**src/rtl/control_suma_por_nibbles.sv**
```systemverilog
// Nibble-serial adder sequencer: drives one external 4-bit adder, LS nibble first, registered carry.
// Optional subtract mode (A - B) when CTRL_SUMA_RESTA_EN is defined.
module control_suma_por_nibbles #(
    parameter int NIBBLES = 4
) (
    input  logic                 clk,
    input  logic                 rst_n,
    input  logic                 inicio,
    input  logic [4*NIBBLES-1:0] A,
    input  logic [4*NIBBLES-1:0] B,
    input  logic                 acarreo_entrada,
    output logic                 ocupado,
    output logic                 listo,
    output logic [4*NIBBLES-1:0] suma,
    output logic                 acarreo_salida,
    output logic [3:0]           ad_a,
    output logic [3:0]           ad_b,
    output logic                 ad_cin,
    input  logic [3:0]           ad_s,
    input  logic                 ad_cout
`ifdef CTRL_SUMA_RESTA_EN
    ,
    input  logic                 resta
`endif
);

    localparam int W     = 4 * NIBBLES;
    localparam int IDX_W = (NIBBLES > 1) ? $clog2(NIBBLES) : 1;
    localparam logic [IDX_W-1:0] IDX_ULTIMO = IDX_W'(NIBBLES - 1);

    typedef enum logic [1:0] {
        REPOSO = 2'd0,
        SUMA   = 2'd1,
        FIN    = 2'd2
    } estado_t;

    estado_t          estado_q, estado_d;
    logic [W-1:0]     a_q, a_d;
    logic [W-1:0]     b_q, b_d;
    logic [W-1:0]     suma_q, suma_d;
    logic [IDX_W-1:0] idx_q, idx_d;
    logic             acarreo_q, acarreo_d;
    logic             cout_q, cout_d;

    logic [W-1:0]     b_carga;
    logic             cin_carga;

    // Subtraction is A + ~B + 1; the stored carry then means "no borrow".
    always_comb begin
`ifdef CTRL_SUMA_RESTA_EN
        b_carga   = resta ? ~B : B;
        cin_carga = resta ? 1'b1 : acarreo_entrada;
`else
        b_carga   = B;
        cin_carga = acarreo_entrada;
`endif
    end

    always_comb begin
        estado_d  = estado_q;
        a_d       = a_q;
        b_d       = b_q;
        suma_d    = suma_q;
        idx_d     = idx_q;
        acarreo_d = acarreo_q;
        cout_d    = cout_q;

        case (estado_q)
            REPOSO: begin
                if (inicio) begin
                    estado_d  = SUMA;
                    a_d       = A;
                    b_d       = b_carga;
                    acarreo_d = cin_carga;
                    idx_d     = '0;
                end
            end
            SUMA: begin
                for (int i = 0; i < NIBBLES; i++) begin
                    if (idx_q == IDX_W'(i)) begin
                        suma_d[4*i +: 4] = ad_s;
                    end
                end
                acarreo_d = ad_cout;
                if (idx_q == IDX_ULTIMO) begin
                    estado_d = FIN;
                    idx_d    = '0;
                    cout_d   = ad_cout;
                end else begin
                    idx_d = idx_q + 1'b1;
                end
            end
            FIN: begin
                estado_d = REPOSO;
            end
            default: begin
                estado_d = REPOSO;
            end
        endcase
    end

    always_ff @(posedge clk) begin
        if (!rst_n) begin
            estado_q  <= REPOSO;
            a_q       <= '0;
            b_q       <= '0;
            suma_q    <= '0;
            idx_q     <= '0;
            acarreo_q <= 1'b0;
            cout_q    <= 1'b0;
        end else begin
            estado_q  <= estado_d;
            a_q       <= a_d;
            b_q       <= b_d;
            suma_q    <= suma_d;
            idx_q     <= idx_d;
            acarreo_q <= acarreo_d;
            cout_q    <= cout_d;
        end
    end

    // idx is held at 0 outside SUMA, so the adder sees nibble 0 when idle.
    always_comb begin
        ad_a = a_q[3:0];
        ad_b = b_q[3:0];
        for (int i = 1; i < NIBBLES; i++) begin
            if (idx_q == IDX_W'(i)) begin
                ad_a = a_q[4*i +: 4];
                ad_b = b_q[4*i +: 4];
            end
        end
    end

    assign ad_cin         = acarreo_q;
    assign ocupado        = (estado_q != REPOSO);
    assign listo          = (estado_q == FIN);
    assign suma           = suma_q;
    assign acarreo_salida = cout_q;

endmodule

```
**config.mk**
```make
export PLATFORM = asap7
export DESIGN_NAME = control_suma_por_nibbles
export DESIGN_NICKNAME = d
export VERILOG_FILES = /design/src/rtl/control_suma_por_nibbles.sv
export SDC_FILE = /design/constraint.sdc
export NUM_CORES = 1
export LEC_CHECK = 0
export BUFFER_PORTS_ARGS = -buffer_cell BUFx4_ASAP7_75t_R
export CAP_MARGIN = 20
export CORE_ASPECT_RATIO = 1.4
export CORE_MARGIN = 0.75
export CORE_UTILIZATION = 54
export CORNER = TC
export CTS_CLUSTER_SIZE = 8
export DETAILED_ROUTE_END_ITERATION = 16
export PLACE_DENSITY_LB_ADDON = 0.25
export SLEW_MARGIN = 20
export SYNTH_ARGS = -nofsm -noshare
export SYNTH_HDL_FRONTEND = slang
export SYNTH_SLANG_ARGS = --single-unit
```
**constraint.sdc**
```tcl
# times in ps, capacitances in fF
create_clock -name clk -period 240 [get_ports clk]
set_input_delay 12 -clock clk [delete_from_list [all_inputs] [get_ports clk]]
set_output_delay 12 -clock clk [all_outputs]
set_load 2 [all_outputs]
```
### Yosys cells after proc, flatten, opt, wreduce, memory -nomap -nowiden

Index checks and enable logic that the tools add are counted.

* register bits after elaboration: 54
* bits in read-only memories: 0
* bits of input ports: 41
* bits in writable memories: 0
* memories kept: 0
* bits in latches: 0

* muxes and demuxes: 14
* add/sub/neg operators: 1
* bitwise gates (word level): 0
* reduce and logical (&&, ||, !) cells: 11
* equality and inequality tests: 7
* multiply operators: 0
* shifts and indexed selects: 0
* div/mod/pow operators: 0
* $lt $le $gt $ge: 0

Operators by type and width (number)
* $mux W4: 6
* $reduce_and A2 Y1: 7
* $mux W2: 4
* $pmux W2 S2: 2
* $eq A2 B2 Y1 const B: 3
* $eq A2 B1 Y1 const B: 2
* $logic_not A2 Y1: 2
* $ne A2 B2 Y1 const B: 2
* $reduce_bool A2 Y1: 2
* $add A2 B1 Y2 const B: 1
* $pmux W1 S2: 1
* $mux W1: 1

### Depth between registers and ports, before layout

Gate-level depths: netlist (run 1).

* depth in word-level cells: 4
* depth in mapped cells: 7
* depth with buffers taken out: 4

### Worst setup path after synthesis (run 1)

No wires, ideal clock.

* kind: reg-to-reg
* from: register estado_q[1]
* to: register suma_q[10], in the netlist suma[10]
* data required time: 219.9 ps
* setup slack: 13.8 ps
* buffers on the path: 1
* library setup time: 20.1 ps
* arrival time: 206.1 ps
* stages on the path, launching flop included: 6
* path through: DFFHQNx1 -> INVx1 -> OR4x1 -> BUFx3 -> NAND2x1 -> OA211x2

* longest elaborated chain between the ends: 2

RTL lines
* start: declaration: RTL line 37 `estado_t estado_q, estado_d;`
* start signal: assignment: RTL line 112 `estado_q <= estado_d;`
* $eq A2 B1 Y1: RTL line 68 `case (estado_q)`
* $reduce_and A2 Y1 (no line)
* end signal: assignment: RTL line 115 `suma_q <= suma_d;`
* end: declaration: RTL line 40 `logic [W-1:0] suma_q, suma_d;`

No other way between the ends.
A chain may end at the register's enable or synchronous reset.

### Final worst setup path (run 1)

* from: register idx_q[0]
* to: output ad_a[2]

* longest elaborated chain between the ends: 4

RTL lines
* start: declaration: RTL line 41 `logic [IDX_W-1:0] idx_q, idx_d;`
* start signal: assignment: RTL line 116 `idx_q <= idx_d;`
* $eq A2 B1 Y1: RTL line 127 `if (idx_q == IDX_W'(i)) begin`
* $mux W4 (2 in a row): RTL line 127
* $mux W4 (*): RTL line 127
* end: declaration: RTL line 16 `output logic [3:0] ad_a,`

Mark *: on every way between the ends. The rest lies on a longest branch, timed or not.

==> results.ini, run 1 <==
[worst_setup_path]
crit_start=idx_q[0]$_SDFFE_PN0P_
endpoint=ad_a[2]
crit_fanout=6
path_class=flop to output pin
required_ps=228
rr_startpoint=estado_q[0]$_SDFFE_PN0P_
r2r_setup_slack_ps=5
reg2reg_to=a_q[12]$_SDFFE_PN0P_
critPathCaptureType=output pin
worstPathArrival_ps=263
r2r_cells=5
start_kind=flop

[sta]
hold_viol=0
rsz0062_at_grt=true
min_period_ps=275
max_slew_margin=0.750
max_freq_mhz=3630
report.final.slew_viol_count=0
setup_viol=8
finClkSkew_ps=6.58
min_period_over_period=1.15
setup_ws_ps=-35.2
worst_pin_slew_ps=80.1

[yosys]
synth-simple-area-share=0.203
synth.net_count=309
syn_inst=268
yosysWarningCount=1
synth_top_area_share=0.441
ys_top_cells_by_count=OA211x2 (59), DFFHQNx1 (54), NAND2x1 (53)
synth_seq_cells=54
syn_area_um2=35.7
synth_fa_ha_area_frac=0
synth_xor_area_frac=0
yosys.cell_count.top_type=OA211x2
synth_comb_area_leader=compound AO/OA/AOI/OAI gates
ys_types=18
synth_top_flop_cell=DFFHQNx1
netlist_top_cells_area=DFFHQNx1 (44%), OA211x2 (19%), NAND2x1 (13%), INVx1 (4.0%), BUFx12f (2.9%)
avgSynthCellArea_um2=0.133
synth-async-reset-ratio=0
synth-compound-area-share=0.246
yosysTopAreaCell=DFFHQNx1
synth_seq_area_share=0.441

[flow_run]
drv_cap=0

[power]
leakagePower_nw=46.1
vdd_drop_max_uv=2980
p_sw_w=0.000146
p_clk_frac=0.235
p_per_area_nw_per_um2=11500
p_comb_frac=0.227
cell_internal_pwr_w=0.000410
p_sw_frac=0.262
power_frac_seq=0.538

[clock_tree]
root_buffer=BUFx2
htreeDepth=2
clockBufferDepth=2
cts_tree=built
insertion_delay_ps=59
clk_pin_slew_ps=47
numCtsBuffers=5
cts_sinks=54

[route]
postRouteAntennaNets=0
vias=2754
dr.pass1.iters=4
wl_per_cell_um=1.55
vias_per_cell=6.08
drc_errors=0
wl_um=704
drtIter0Drc=77

[floorplan]
core_um2=64.8
die-area_um2=93.2
die_y_um=11.1
fp.dieW_um=8.38
start_util=0.551
io_pins=69
fp-row-count=35

[final_layout]
insertedDiodeCount=0
final_core_util=0.743
nets=423
syn_to_final_growth_pct=34.8
drive_gt1_frac=0.564

[place]
io_buffers=68
post-dp-hpwl_um=474
place_ws_ps=18.0
globalplace.congestion=0.541

[grt]
grt_pass1_wl_um=1140
overflow=0
grt_pass1_vias=2717
grt_max_degree=53
globalRouteTotalUtil=0.0955

[run_status]
violations=negative setup slack
status=finished, violations left

[worst_hold_path]
worst_hold_path_type=primary input to flop

==> per-layer routing <==
layer / global-route usage / up-vias / share of wire / wire length, um
M2: 0.192 / 1440 / 0.35 / 248
M1: - / 1128 / - / -
M3: 0.208 / 148 / 0.53 / 373
M4: 0.0328 / 38 / 0.081 / 57
M5: 0.0286 / 0 / 0.033 / 23
M7: 0 / - / 0 / 0
M6: 0 / 0 / 0 / 0
==> power groups by stage <==
| stage | clock (W) | sequential (W) | combinational [W] |
|---|---|---|---|
| after global placement | 0 | 0.000310 | 0.000108 |
| after global routing | 0.000138 | 0.000300 | 0.000132 |
| after CTS | 0.000131 | 0.000299 | 0.000124 |
| after floorplan | 0 | 0.000308 | 0.0000797 |
| final | 0.000131 | 0.000299 | 0.000126 |
| after detailed placement | 0 | 0.000310 | 0.000109 |
==> placed cells by master (no fill, tap or decap), drive strengths merged <==
cell type  instances
OA21               2
OR2               11
NOR2               3
BUF              136
OR4                1
OAI21              8
OR3               11
OA211             59
AND3               1
DFFHQN            54
NAND2             54
INV               33
AO21               9
AND2               1
==> logic make-up (layout without fill, tap and decap cells) <==
| group | count (synthesis) | after routing |
|---|---|---|
| AO/OA/AOI/OAI | 78 | 78 |
| buffers and inverters | 54 | 169 |
| flip-flops | 54 | 54 |
| AND/OR/NAND/NOR | 82 | 82 |
==> worst min path at each step <==
stage                      from                     to  cells after the start
final                      B[8]    b_q[8]$_SDFFE_PN0P_                      3
after global routing      A[14]   a_q[14]$_SDFFE_PN0P_                      3
after CTS                  B[1]    b_q[1]$_SDFFE_PN0P_                      3
after detailed placement   B[0]    b_q[0]$_SDFFE_PN0P_                      2
after global placement    A[12]   a_q[12]$_SDFFE_PN0P_                      2
after floorplan           rst_n  idx_q[0]$_SDFFE_PN0P_                      2
==> per-stage QoR <==
stage / hold slack [ps] / setup TNS [ps] / cell area [um^2] / instances / total power, W
global route: -0.0114 / -361 / 48.2 / 453 / 0.000570
global placement: 55.2 / 0 / 43.3 / 395 / 0.000418
detailed placement: 55.4 / 0 / 43.3 / 395 / 0.000419
floorplan: 26.5 / 0 / 35.7 / 268 / 0.000387
CTS: 1.90 / -259 / 47.5 / 445 / 0.000554
finish: 3.03 / -274 / 48.2 / 453 / 0.000556
==> flip-flops by register name (all words and copies together) (netlist names) <==
| signal | count |
|---|---|
| acarreo_salida | 1 |
| a_q | 16 |
| ad_cin | 1 |
| idx_q | 2 |
| suma | 16 |
| b_q | 16 |
| estado_q | 2 |
==> critical path, cell delays in order, from the launching register on <==
cell and delay [ps]:
DFFHQNx1 80, BUFx6f 34, NAND2x2 9, OA211x2 35, AO21x1 26, BUFx4f 20
==> area by class of cell <==
type / instances / area, um^2
Inverter: 33 / 1.44
Multi-Input combinational cell: 160 / 16.3
Sequential cell: 54 / 15.8
Tap cell: 70 / 2.04
Timing Repair Buffer: 128 / 11.8
Fill cell: 327 / 16.6
Clock buffer: 8 / 0.758
==> what timing repair did <==
action                     in CTS  in global routing
pin swaps                       9                  7
setup buffers                   3                  0
cloned                          2                  0
hold buffers                   37                  8
setup endpoints to repair       9                 13
hold endpoints to repair       45                  8
gates resized for setup        15                  1
Power figures use the tool's default switching activity.
==> run 2: changes to the inputs <==
ABC_AREA = 1   (was unset)
CORE_UTILIZATION = 55   (was 54)
==> run 2 against run 1 <==
The flow still finishes with violations (negative setup slack). Sequential cell count is the same. Worst hold slack gained 1.5 ps. Area after synthesis up 18%. Wire length is 17% higher. Cell count up 30%. Clock power hardly changed. Count of clock-buffer cells in the layout did not move. Non-clock buffer count is 51 higher. Maximum frequency fell by 1.1%. Cell area up 23%. Sequential share of layout area down 6.2 points. Critical path type unchanged. Largest cell class unchanged.
==> results.ini, run 2 <==
[run_status]
status=finished, violations left
violations=negative setup slack

[route]
drc_errors=0
wl_per_cell_um=1.39
wl_um=821
wl_m3_um=469
drtIter0Drc=62
m4_length_um=56
vias=3275
dr.pass1.iters=3
postRouteAntennaNets=0
vias_per_cell=5.54
wl_m2_um=259

[sta]
max_slew_margin=0.779
finClkSkew_ps=7.30
max_freq_mhz=3590
setup_ws_ps=-38.3
worst_pin_slew_ps=70.7
min_period_over_period=1.16
hold_slack_ps=4.51
fin_tns_setup_ps=-325
hold_viol=0
rsz0062_at_grt=true
min_period_ps=278
report.final.slew_viol_count=0
setup_viol=13

[place]
globalplace.congestion=0.554
io_buffers=68
post-dp-hpwl_um=562
dp_cells=483

[worst_setup_path]
start_kind=flop
crit_buf_inv=3
cp_common_cell=BUFx6f
critPathCaptureType=output pin
max_stage_delay_ps=67
crit_fanout=6
crit_family=buffers and inverters
crit_chain=BUFx6f -> NAND2x2 -> BUFx6f -> NOR2x1 -> AO21x1 -> NAND2x1 -> BUFx4f
worstPathArrival_ps=266
required_ps=228
cp_slowest_cell=DFFHQNx1
path_class=flop to output pin

[power]
leakagePower_nw=55.7
p_sw_w=0.000178
power_frac_seq=0.487
cell_internal_pwr_w=0.000417
p_comb_frac=0.290
p_per_area_nw_per_um2=10000
total_power_w=0.000595
p_clk_frac=0.223
vdd_drop_max_uv=4010
p_sw_frac=0.299

[yosys]
yosysWarningCount=1
synth_seq_cells=54
ys_top_cells_by_count=INVx1 (90), DFFHQNx1 (54), OAI21x1 (52)
syn_inst=348
synth_top_area_share=0.373
syn_area_um2=42.2
ys_types=23
netlist_top_cells_area=DFFHQNx1 (37%), OAI21x1 (14%), AOI21x1 (14%), INVx1 (9.3%), NAND2x1 (4.8%)
synth-async-reset-ratio=0
avgSynthCellArea_um2=0.121
synth_top_flop_cell=DFFHQNx1
synth_seq_area_share=0.373
synth.net_count=389
yosysTopAreaCell=DFFHQNx1
yosys.cell_count.top_type=INVx1

[floorplan]
die_y_um=11.9
start_util=0.560
fp-row-count=38
fp.dieW_um=8.90
core_um2=75.3
io_pins=69
die-area_um2=106

[grt]
overflow=0
grt_pass1_vias=3331
grt_max_degree=33
grt_pass1_wl_um=1390
globalRouteTotalUtil=0.104

[final_layout]
syn_to_final_growth_pct=40.6
seqCellArea_um2=15.8
n_fill_cell=366
nets=555
drive_gt1_frac=0.398
insertedDiodeCount=0
most-common-layout-cells=INVx1 (90), BUFx2 (84), BUFx4 (60)
multi_input_area_um2=19.9
layout_commonest_cell=INVx1
final_core_util=0.788
final_cells=591

[clock_tree]
numCtsBuffers=5
clockBufferDepth=2
htreeDepth=2
cts_sinks=54
clk_pin_slew_ps=50
insertion_delay_ps=61
cts_tree=built
root_buffer=BUFx2

[worst_hold_path]
worst_hold_path_type=primary input to flop

[flow_run]
drv_cap=0

run 2: worst paths after layout:
path | start | to | cells past startpoint | slack (ps)
min reg2reg | suma[12]$_SDFFE_PN0P_ | suma[12]$_SDFFE_PN0P_ | 1 | 51
max | idx_q[1]$_SDFFE_PN0P_ | ad_b[0] | 7 | -38
max reg2reg | idx_q[1]$_SDFFE_PN0P_ | suma[14]$_SDFFE_PN0P_ | 8 | -9
min | inicio | ad_cin$_SDFFE_PN0P_ | 5 | 5
run 2: power groups by stage:
| stage | Sequential, W | Combinational, W | Clock, W |
|---|---|---|---|
| after floorplan | 0.000301 | 0.000105 | 0 |
| after global placement | 0.000301 | 0.000138 | 0 |
| after detailed placement | 0.000302 | 0.000139 | 0 |
| after CTS | 0.000290 | 0.000172 | 0.000134 |
| after global routing | 0.000291 | 0.000181 | 0.000140 |
| final | 0.000290 | 0.000173 | 0.000133 |
run 2: kinds of logic (layout without fill, tap and decap cells):
family | Yosys count | after routing | synth area share
AOI/OAI and AO/OA | 125 | 125 | 0.333
buffers and inverters | 115 | 281 | 0.167
DFF | 54 | 54 | 0.373
and+or+nand+nor | 54 | 55 | 0.127
run 2: timing repair:
action,in CTS,in global routing
endpoints found under the hold margin,50,1
hold buffers,77,1
setup endpoints to repair,8,40
resized for setup,25,5
setup buffers,17,4
pin swaps,6,7
gates cloned,0,1
run 2: per-stage QoR:
step	instance area, um^2	setup WS (ps)
global placement	49.8	12.9
detailed placement	49.8	9.79
CTS	58.7	-36.5
floorplan	42.2	28.6
finish	59.4	-38.3
global route	59.4	-47.7
run 2: layout make-up:
| class | count | area share |
|---|---|---|
| Tap cell | 76 | 0.0373 |
| Sequential cell | 54 | 0.266 |
| Timing Repair Buffer | 179 | 0.277 |
| Inverter | 94 | 0.0717 |
| Clock buffer | 8 | 0.0128 |
| Multi-Input combinational cell | 180 | 0.336 |
run 2: routing by layer:
layer | vias to the layer above | part of all wire | track usage
M6 | 0 | 0 | 0
M1 | 1407 | - | -
M5 | 0 | 0.044 | 0.0364
M3 | 156 | 0.57 | 0.248
M4 | 46 | 0.068 | 0.0282
M2 | 1666 | 0.32 | 0.189
M7 | - | 0 | 0
run 2: worst reg2reg max path: cells and delay by family, from the launching register on:
kind	cells	stage delay, ps
buffers and inverters	5	122
flip-flops	1	67
AND/OR/NAND/NOR	2	33
AO/OA/AOI/OAI	1	11
